`src/rtl/demux_strobe_sequencer_if.sv`:
```
// Requester / demux / acknowledge bundle for demux_strobe_sequencer.
// master drives requests and acks; slave is the sequencer.
interface demux_strobe_sequencer_if;
  logic       ReqValid;
  logic [2:0] ReqSel;
  logic       ReqReady;
  logic [7:0] AckIn;
  logic [2:0] Sel;
  logic       Enable;
  logic       Busy;
  logic       Done;
  logic       Error;

  modport master (
    output ReqValid, ReqSel, AckIn,
    input  ReqReady, Sel, Enable, Busy, Done, Error
  );

  modport slave (
    input  ReqValid, ReqSel, AckIn,
    output ReqReady, Sel, Enable, Busy, Done, Error
  );
endinterface

```
`src/rtl/demux_strobe_sequencer.sv`:
```
// Single-target strobe sequencer driving the 8-way demux Sel/Enable pair.
// Optional timeout and Error pulse: define DEMUX_SEQ_TIMEOUT_EN.
module demux_strobe_sequencer #(
  parameter int unsigned HOLD_CYCLES    = 1,
  parameter int unsigned TIMEOUT_CYCLES = 15
) (
  input  logic Clock,
  input  logic nReset,
  demux_strobe_sequencer_if.slave bus
);

  localparam logic [1:0] IDLE   = 2'd0;
  localparam logic [1:0] STROBE = 2'd1;
  localparam logic [1:0] WAIT   = 2'd2;
  localparam logic [1:0] DONE   = 2'd3;

  localparam logic [3:0] HOLD_LAST = 4'(HOLD_CYCLES - 1);

  logic [1:0] state;
  logic [2:0] sel;
  logic [3:0] hold_cnt;
  logic       sticky;
  logic       ack;
  logic       acked;
  logic       to_hit;

  assign ack   = bus.AckIn[sel];
  assign acked = sticky | ack;

  always_ff @(posedge Clock or negedge nReset) begin
    if (!nReset) begin
      state    <= IDLE;
      sel      <= 3'd0;
      hold_cnt <= 4'd0;
      sticky   <= 1'b0;
    end else begin
      unique case (state)
        IDLE: begin
          if (bus.ReqValid) begin
            sel      <= bus.ReqSel;
            hold_cnt <= 4'd0;
            sticky   <= 1'b0;
            state    <= STROBE;
          end
        end
        STROBE: begin
          if (ack)
            sticky <= 1'b1;
          if (hold_cnt != 4'hF)
            hold_cnt <= hold_cnt + 4'd1;
          if (hold_cnt == HOLD_LAST)
            state <= WAIT;
        end
        WAIT: begin
          if (acked || to_hit)
            state <= DONE;
        end
        DONE: state <= IDLE;
        default: state <= IDLE;
      endcase
    end
  end

`ifdef DEMUX_SEQ_TIMEOUT_EN
  localparam logic [7:0] TO_LAST = 8'(TIMEOUT_CYCLES - 1);

  logic [7:0] to_cnt;
  logic       err;

  // to_hit marks the last permitted WAIT cycle; ack still wins there
  assign to_hit = (to_cnt == TO_LAST);

  always_ff @(posedge Clock or negedge nReset) begin
    if (!nReset) begin
      to_cnt <= 8'd0;
      err    <= 1'b0;
    end else if (state == IDLE) begin
      to_cnt <= 8'd0;
      err    <= 1'b0;
    end else if (state == WAIT && !acked) begin
      if (to_hit)
        err <= 1'b1;
      else if (to_cnt != 8'hFF)
        to_cnt <= to_cnt + 8'd1;
    end
  end

  assign bus.Error = (state == DONE) & err;
`else
  assign to_hit    = 1'b0;
  assign bus.Error = 1'b0;
`endif

  assign bus.ReqReady = (state == IDLE);
  assign bus.Busy     = (state != IDLE);
  assign bus.Enable   = (state == STROBE);
  assign bus.Done     = (state == DONE);
  assign bus.Sel      = sel;

endmodule

```
`src/flat_wrapper.sv`:
```
// flat-port wrapper written by rule: the top's interface ports become plain ports
module demux_strobe_sequencer_flat 
#(
  parameter int unsigned HOLD_CYCLES    = 1,
  parameter int unsigned TIMEOUT_CYCLES = 15
)
  (Clock, nReset, bus_ReqValid, bus_ReqSel, bus_AckIn, bus_ReqReady, bus_Sel, bus_Enable, bus_Busy, bus_Done, bus_Error);
  demux_strobe_sequencer_if bus_i ();
  input  logic Clock;
  input  logic nReset;
  input wire logic [$bits(bus_i.ReqValid)-1:0] bus_ReqValid;
  input wire logic [$bits(bus_i.ReqSel)-1:0] bus_ReqSel;
  input wire logic [$bits(bus_i.AckIn)-1:0] bus_AckIn;
  output wire logic [$bits(bus_i.ReqReady)-1:0] bus_ReqReady;
  output wire logic [$bits(bus_i.Sel)-1:0] bus_Sel;
  output wire logic [$bits(bus_i.Enable)-1:0] bus_Enable;
  output wire logic [$bits(bus_i.Busy)-1:0] bus_Busy;
  output wire logic [$bits(bus_i.Done)-1:0] bus_Done;
  output wire logic [$bits(bus_i.Error)-1:0] bus_Error;
  assign bus_i.ReqValid = bus_ReqValid;
  assign bus_i.ReqSel = bus_ReqSel;
  assign bus_i.AckIn = bus_AckIn;
  assign bus_ReqReady = bus_i.ReqReady;
  assign bus_Sel = bus_i.Sel;
  assign bus_Enable = bus_i.Enable;
  assign bus_Busy = bus_i.Busy;
  assign bus_Done = bus_i.Done;
  assign bus_Error = bus_i.Error;
  demux_strobe_sequencer #(.HOLD_CYCLES(HOLD_CYCLES), .TIMEOUT_CYCLES(TIMEOUT_CYCLES)) u_core (.Clock(Clock), .nReset(nReset), .bus(bus_i));
endmodule
```
`config.mk`:
```
export PLATFORM = asap7
export DESIGN_NAME = demux_strobe_sequencer_flat
export DESIGN_NICKNAME = d
export VERILOG_FILES = /design/src/rtl/demux_strobe_sequencer_if.sv /design/src/rtl/demux_strobe_sequencer.sv /design/src/flat_wrapper.sv
export SDC_FILE = /design/constraint.sdc
export NUM_CORES = 1
export LEC_CHECK = 0
export ABC_AREA = 1
export BUFFER_PORTS_ARGS = -buffer_cell BUFx4_ASAP7_75t_R
export CAP_MARGIN = 20
export CORE_MARGIN = 1
export CORE_UTILIZATION = 28
export CORNER = BC
export DETAILED_ROUTE_END_ITERATION = 7
export SLEW_MARGIN = 25
export SYNTH_ARGS = -nofsm -noshare
export SYNTH_HDL_FRONTEND = slang
export SYNTH_SLANG_ARGS = --single-unit
```
`constraint.sdc`:
```
# times in ps, capacitances in fF
create_clock -name Clock -period 290 [get_ports Clock]
set_input_delay 0 -clock Clock [delete_from_list [all_inputs] [get_ports Clock]]
set_output_delay 0 -clock Clock [all_outputs]
set_load 1 [all_outputs]
```
## Word-level counts from Yosys, hierarchy flattened

Cells that the tools add are included.

| cells by class | value |
|---|---|
| bitwise gates (word level) | 1 |
| reduce and logical (&&, ||, !) cells | 8 |
| muxes and demuxes | 12 |
| eq/ne operators | 9 |
| add/sub/neg operators | 1 |
| $lt $le $gt $ge | 1 |

Operators by type and width:

| kind | number |
|---|---|
| AND reduction 3 bit | 3 |
| two-way mux 4 bit | 2 |
| != test 2 x 1 -> 1 bit, second input constant | 4 |
| case mux 2 bit (4 select lines) | 1 |
| case mux 4 bit (2 select lines) | 1 |
| two-way mux 2 bit | 3 |
| adder 4 x 1 -> 4 bit, second input constant | 1 |
| == test 2 bit, second input constant | 2 |
| logical NOT 4 bit | 1 |
| < comparator 3 x 4 -> 1 bit, second input constant | 1 |
| != test 4 bit, second input constant | 1 |
| nonzero test 2 bit | 2 |
| binary-select mux 1 bit (select 3 bit) | 1 |
| two-way mux 1 bit | 3 |
| == test 2 x 1 -> 1 bit, second input constant | 1 |
| logical NOT 2 bit | 1 |
| != test 2 bit, second input constant | 1 |
| case mux 1 bit (2 select lines) | 1 |
| AND reduction 2 bit | 1 |
| OR 1 bit | 1 |

| storage, ports and cells | value |
|---|---|
| input bits | 14 |
| logic and storage cells | 36 |
| register bits | 10 |
| output and inout port bits | 8 |

## Depth between registers and ports, before layout

Gate-level depths: netlist of run 1.

| depth | value |
|---|---|
| depth in word-level cells | 5 |
| gate-level depth with buffers | 8 |
| depth with buffers taken out | 7 |

## Least setup slack after synthesis of run 1

OpenSTA, ideal clock, no wires.

| timing | value |
|---|---|
| path kind | reg-to-reg |
| from | register u_core.state[0] |
| to | register u_core.state[0] |
| path buffers | 0 |
| setup slack | 133.2 ps |
| arrival | 141.8 ps |
| setup time | 14.9 ps |
| data required time | 275.1 ps |
| cell stages (with the launch flop) | 7 |
| cell sequence | DFFASRHQNx1 -> INVx2 -> NAND2x2 -> AO21x1 -> OA21x2 -> NAND3x1 -> NAND2x2 |

| between the ends | value |
|---|---|
| word-level cells in the longest chain between the ends | 3 |
| elaborated cells between the ends (all ways) | 9 |
| classes of those cells | 6 x eq/ne; 1 x mux; 2 x reduce/logical |

Ends and longest elaborated chain:

| what | line | RTL |
|---|---|---|
| from (decl) | demux_strobe_sequencer.sv:19 | `logic [1:0] state;` |
| from (signal assigned) | demux_strobe_sequencer.sv:32 | `state <= IDLE;` |
| from (signal assigned) | demux_strobe_sequencer.sv:43 | `state <= STROBE;` |
| from (signal assigned) | demux_strobe_sequencer.sv:52 | `state <= WAIT;` |
| == test 2 bit (tied with other cells) | demux_strobe_sequencer.sv:37 | `unique case (state)` |
| != test 2 x 1 -> 1 bit (no source line) or != test 2 bit (tied branches) | - |  |
| AND reduction 3 bit (no source line) | - |  |

Several ways; a longest one is shown, not always the timed one.
A chain may end at the register's enable or synchronous reset.

## Worst setup path in the final report of run 1

| timing | value |
|---|---|
| from | register u_core.sel[1], in the netlist u_core.bus.Sel[1] |
| to | register u_core.state[0] |

| between the ends | value |
|---|---|
| word-level cells in the longest chain between the ends | 5 |

Ends and longest elaborated chain:

| what | line | RTL |
|---|---|---|
| from (decl) | demux_strobe_sequencer.sv:20 | `logic [2:0] sel;` |
| from (signal assigned) | demux_strobe_sequencer.sv:40 | `sel <= bus.ReqSel;` |
| binary-select mux 1 bit (select 3 bit) | demux_strobe_sequencer.sv:27 | `assign ack = bus.AckIn[sel];` |
| two-way mux 1 bit (not written as such) | demux_strobe_sequencer.sv:27 |  |
| OR 1 bit | demux_strobe_sequencer.sv:28 | `assign acked = sticky \| ack;` |
| != test 2 x 1 -> 1 bit (no source line) | - |  |
| AND reduction 3 bit (no source line) | - |  |

No other way between the ends. The select of a mux whose other input is x is not followed.

==> results of run 1 <==
==> cell families after synthesis <==
logic type	Yosys count	share of synthesized area [%]
AND/OR/NAND/NOR	29	30.7
AO/OA/AOI/OAI	19	19.6
buffers and inverters	15	11.0
flip-flops	10	36.3
other	2	0.838
XOR/XNOR	1	1.54
==> state kept, by name, summed over array words and instances, names as in the netlist <==
name and cells:
u_core.bus.Sel 3, u_core.hold_cnt 4, u_core.state 2, u_core.sticky 1
==> power breakdown <==
group	total, mW	switching [mW]	internal [mW]
registers	0.125	0.0404	0.0842
clock network	0.0298	0.0159	0.0139
logic	0.248	0.124	0.124
total	0.402	0.180	0.222
==> routing by layer <==
layer	share of wire (%)	vias up	routed length (microns)	GRT usage, %
M1	-	301	-	-
M4	6.1	13	11	1.19
M5	6.1	0	11	2.10
M2	45	353	80	8.42
M6	0	0	0	0
M3	42	35	76	6.42
M7	0	-	0	0
==> worst register-to-register path, stage delays in order (launching register included) <==
cell	delay [ps]
DFFASRHQNx1	78
INVx11	18
NOR2x2	9
OAI21x1	13
NOR2x2	11
OAI21x1	19
NAND3x1	14
NAND2x2	9
==> synthesized netlist by cell type, drive strengths merged <==
cell type | n | share of area [%]
NAND3 | 1 | 1.5
NAND2 | 3 | 3.6
INV | 12 | 7.0
AND3 | 2 | 1.7
AO32 | 1 | 1.1
AND2 | 4 | 3.4
AO21 | 6 | 5.0
AO22 | 2 | 2.5
DFFASRHQN | 10 | 36
NOR3 | 1 | 1.5
TIELO | 1 | 0.42
XOR2 | 1 | 1.5
TIEHI | 1 | 0.42
NOR2 | 18 | 19
OA21 | 2 | 2.0
BUF | 3 | 4.1
OAI21 | 8 | 8.9
==> area by class of cell <==
class | count | area, sq um | area share, %
Multi-Input combinational cell | 49 | 5.41 | 37.2
Sequential cell | 10 | 3.79 | 26.1
Timing Repair Buffer | 28 | 2.62 | 18.1
Tap cell | 44 | 1.28 | 8.83
Inverter | 12 | 0.729 | 5.02
Tie cell | 11 | 0.481 | 3.31
Clock buffer | 3 | 0.219 | 1.50
==> stage by stage <==
| stage | cells | util [%] | total power, mW |
|---|---|---|---|
| 2_1_floorplan | 85 | - | 0.331 |
| 3_3_place_gp | 146 | 38.2 | 0.373 |
| 3_5_place_dp | 146 | 38.2 | 0.374 |
| 4_1_cts | 155 | 40.1 | 0.407 |
| 5_1_grt | 157 | 40.5 | 0.421 |
| 6_report | 157 | 40.5 | 0.402 |
==> final timing paths <==
kind,slack (ps),start,end
worst max-delay path,105,u_core.bus.Sel[1]$_DFFE_PN0P_,u_core.state[0]$_DFFE_PN0P_
worst min-delay path,2,bus_ReqSel[2],u_core.bus.Sel[2]$_DFFE_PN0P_
worst max register to register,105,u_core.bus.Sel[1]$_DFFE_PN0P_,u_core.state[0]$_DFFE_PN0P_
worst min register to register,49,u_core.sticky$_DFFE_PN0P_,u_core.sticky$_DFFE_PN0P_
max in group asynchronous,269,nReset,u_core.state[0]$_DFFE_PN0P_
min in group asynchronous,10,nReset,u_core.hold_cnt[0]$_DFFE_PN0P_
==> impl_metrics.tcl, run 1 <==
set metrics [dict create \
    stdcell_area_sq_um 14.5 \
    clk_pin_slew_ps 13 \
    grt_pass1_vias 703 \
    cts.path.max_buffers 2 \
    p_per_area_nw_per_um2 27700 \
    dieHeight_microns 8.11 \
    drtIter0Drc 21 \
    first_pass_iters 2 \
    clock_latency_ps 28 \
    worstSetupEndpointType "flip-flop" \
    fin_skew_ps 1.33 \
    root_buffer "BUFx2" \
    rsz0062_at_grt "no" \
    dp_worst_setup_slack_ps 107 \
    diodes 0 \
    placed_area_sq_um 13.7 \
    hold_viol_final 0 \
    cpPeakStageDelay_ps 78 \
    vias 702 \
    coreArea_sq_um 35.9 \
    synthCells 76 \
    cp_top_family "flip-flops" \
    cts_hold_buffers 6 \
    holdWs_ps 1.57 \
    final_common_cell "BUFx4" \
    num_rows 22 \
    fin_ws_ps 105 \
    holdPathStages 3 \
    cts_buffers 3 \
    period_share_pct 63.7 \
    totalWireLength_microns 179 \
    ir_drop_v 0.00388 \
    area_growth_pct 39.2 \
    synth.distinct_cells 24 \
    wl_per_cell_microns 1.14 \
    grt_first_pass_wirelength_microns 302 \
    num-nets-final 129 \
    ys_seq_area_share_pct 36.3 \
    cp_slowest_cell "DFFASRHQNx1" \
    cts_max_level 1 \
    die_w_microns 8.11 \
    cts_tree "done" \
    yosys_warnings 1 \
    finalMaxSlewViolations 0 \
    dp_hpwl_microns 151 \
    drtAntennaViolNets 0 \
    crit_fanout 6 \
    cp.required_ps 305 \
    hold_class "in -> reg" \
    setup_violations 0 \
    crit_arrival_ps 199 \
    ys_seq_elements 10 \
    path_class "reg -> reg" \
    avgSynthCellArea_sq_um 0.137 \
    cts.sinks 10 \
    outcome "completed" \
    reg2reg_depth 7 \
    track_usage_pct 3.66 \
    maxCapViolCount 0 \
    netlist_area_sq_um 10.4 \
    fillers 192 \
    p_leak_nw 7.00 \
    relSlewSlack_pct 71.5 \
    critPathBufInv 1 \
    pin_count 22 \
    post_cts_resized 0 \
    die-area_sq_um 65.7 \
    fmax_mhz 5410 \
    cts_setup_buffers 0 \
    viasPerCell 4.47 \
    grt_overflow 0 \
    routabilityCongestion 0.490 \
    cp.depth 7 \
    drc 0 \
    period_needed_ps 185 \
    worstMarginPinSlew_ps 91.2 \
    most-common-layout-cells "BUFx4, NOR2x1, BUFx2" \
    io_buffers 20 \
    start_util_pct 29.1 \
    start_kind "flip-flop" \
    timing.setup.tns_ps 0 \
    drive_above_1_share_pct 45.1 \
    grt_max_degree 11 \
    path_cells "INVx11, NOR2x2, OAI21x1, NOR2x2, OAI21x1, NAND3x1, NAND2x2" \
]
(Power assumes the default switching activity.)
==> run 2: changes to the inputs <==
Clock period 290 ps to 150 ps, I/O delays scaled along.
==> impl_metrics.tcl, run 2 (synthesis results as in run 1) <==
set metrics [dict create \
    start_util_pct 29.1 \
    drc 0 \
    period_share_pct 103 \
    p_leak_nw 8.22 \
    setup_violations 2 \
    crit_arrival_ps 170 \
    track_usage_pct 3.66 \
    clock_latency_ps 28 \
    dp_hpwl_microns 152 \
    final_common_cell "BUFx4" \
    hold_viol_final 0 \
    pin_count 22 \
    grt_max_degree 11 \
    die-area_sq_um 65.7 \
    rsz0062_at_grt "yes" \
    fin_ws_ps -4.65 \
    dp_worst_setup_slack_ps -7.67 \
    fmax_mhz 6470 \
    worstMarginPinSlew_ps 33.3 \
    violations "negative setup slack" \
    maxCapViolCount 0 \
    cts.path.max_buffers 2 \
    totalWireLength_microns 182 \
    finalMaxSlewViolations 0 \
    placed_area_sq_um 14.5 \
    drtAntennaViolNets 0 \
    die_w_microns 8.11 \
    fillers 189 \
    diodes 0 \
    routabilityCongestion 0.462 \
    crit_fanout 6 \
    p_per_area_nw_per_um2 55700 \
    ir_drop_v 0.0106 \
    num_rows 22 \
    clk_pin_slew_ps 13 \
    cp.required_ps 165 \
    grt_overflow 0 \
    grt_pass1_vias 747 \
    start_kind "flip-flop" \
    vias 758 \
    stdcell_area_sq_um 15.7 \
    largest_register_ffs 4 \
    hold_class "in -> reg" \
    cts_buffers 3 \
    worstSetupEndpointType "flip-flop" \
    num-nets-final 139 \
    root_buffer "BUFx2" \
    fin_skew_ps 1.70 \
    dieHeight_microns 8.11 \
    path_class "reg -> reg" \
    first_pass_iters 2 \
    relSlewSlack_pct 89.6 \
    period_needed_ps 155 \
    io_buffers 20 \
    drtIter0Drc 9 \
    area_growth_pct 50.4 \
    cts_max_level 1 \
    coreArea_sq_um 35.9 \
    drive_above_1_share_pct 52.8 \
    top_register "u_core.hold_cnt" \
    wl_per_cell_microns 1.09 \
    most-common-layout-cells "BUFx4, NOR2x1, BUFx2, DFFASRHQNx1, TIEHIx1" \
    cts_tree "done" \
    viasPerCell 4.54 \
    cts.sinks 10 \
    grt_first_pass_wirelength_microns 306 \
    outcome "complete, but fails checks" \
]
run 2: changes by cell type in the layout (fill, tap and decap cells not counted):
cell,previous run,this run
AO21x1,6,5
AND3x4,0,1
AO21x2,0,1
INVx2,2,4
BUFx2,11,10
INVx1,8,6
BUFx6f,0,2
AND3x1,2,1
BUFx3,0,9
run 2: worst paths after layout:
check,start,to,slack [ps],cells after the start
min reg2reg,u_core.sticky$_DFFE_PN0P_,u_core.sticky$_DFFE_PN0P_,49,2
min in group asynchronous,nReset,u_core.hold_cnt[3]$_DFFE_PN0P_,9,4
min,bus_ReqSel[0],u_core.bus.Sel[0]$_DFFE_PN0P_,1,3
max reg2reg,u_core.bus.Sel[1]$_DFFE_PN0P_,u_core.state[0]$_DFFE_PN0P_,-5,8
max,u_core.bus.Sel[1]$_DFFE_PN0P_,u_core.state[0]$_DFFE_PN0P_,-5,8
max in group asynchronous,nReset,u_core.bus.Sel[2]$_DFFE_PN0P_,129,4
run 2: repair_timing:
item                                   4_1_cts  5_1_grt
pin swaps                                    5        2
endpoints found under the hold margin       13        1
setup buffers                                4        0
gates resized for setup                      1        2
gates cloned                                 0        0
hold buffers                                 6        1
setup endpoints to repair                    3        3
run 2: final cells by class:
class	count	area, sq um	area share, %
multi-input cells	49	5.54	35.3
flip-flops and latches	10	3.79	24.1
repair buffers	38	3.63	23.1
well taps	44	1.28	8.17
inverters	12	0.758	4.83
tie cells	11	0.481	3.06
clock buffers	3	0.219	1.39
run 2: critical path: stages (launching register included):
cell and delay (ps):
DFFASRHQNx1 43, BUFx6f 21, INVx11 9, NOR2x2 7, OAI21x1 12, NOR2x2 10, OAI21x1 17, NAND3x1 12
NAND2x2 8
run 2: where the power goes:
part | total (mW) | switching (mW) | internal (mW)
Combinational | 0.617 | 0.304 | 0.313
Clock | 0.0583 | 0.0313 | 0.0269
Sequential | 0.199 | 0.0367 | 0.163
Total | 0.875 | 0.373 | 0.502
run 2: through the flow:
stage / setup TNS [ps] / utilization (%) / hold WS (ps) / power, mW / instances
after detailed placement: -13.7 / 40.3 / 9.02 / 0.786 / 153
after CTS: -9.36 / 43.1 / 0.924 / 0.875 / 166
after floorplan: -8.90 / - / -16.9 / 0.639 / 85
after global placement: -6.93 / 40.3 / 8.75 / 0.783 / 153
after global routing: -19.6 / 43.7 / 0.283 / 0.911 / 167
final: -7.94 / 43.7 / 1.27 / 0.875 / 167
run 2: routing by layer:
| layer | track usage [%] | up-vias | wire, microns | part of all wire (%) |
|---|---|---|---|---|
| M7 | 0 | - | 0 | 0 |
| M4 | 1.25 | 11 | 13 | 7.1 |
| M6 | 0 | 0 | 0 | 0 |
| M3 | 6.66 | 37 | 84 | 46 |
| M1 | - | 321 | - | - |
| M5 | 2.03 | 0 | 9 | 4.9 |
| M2 | 8.16 | 389 | 73 | 40 |
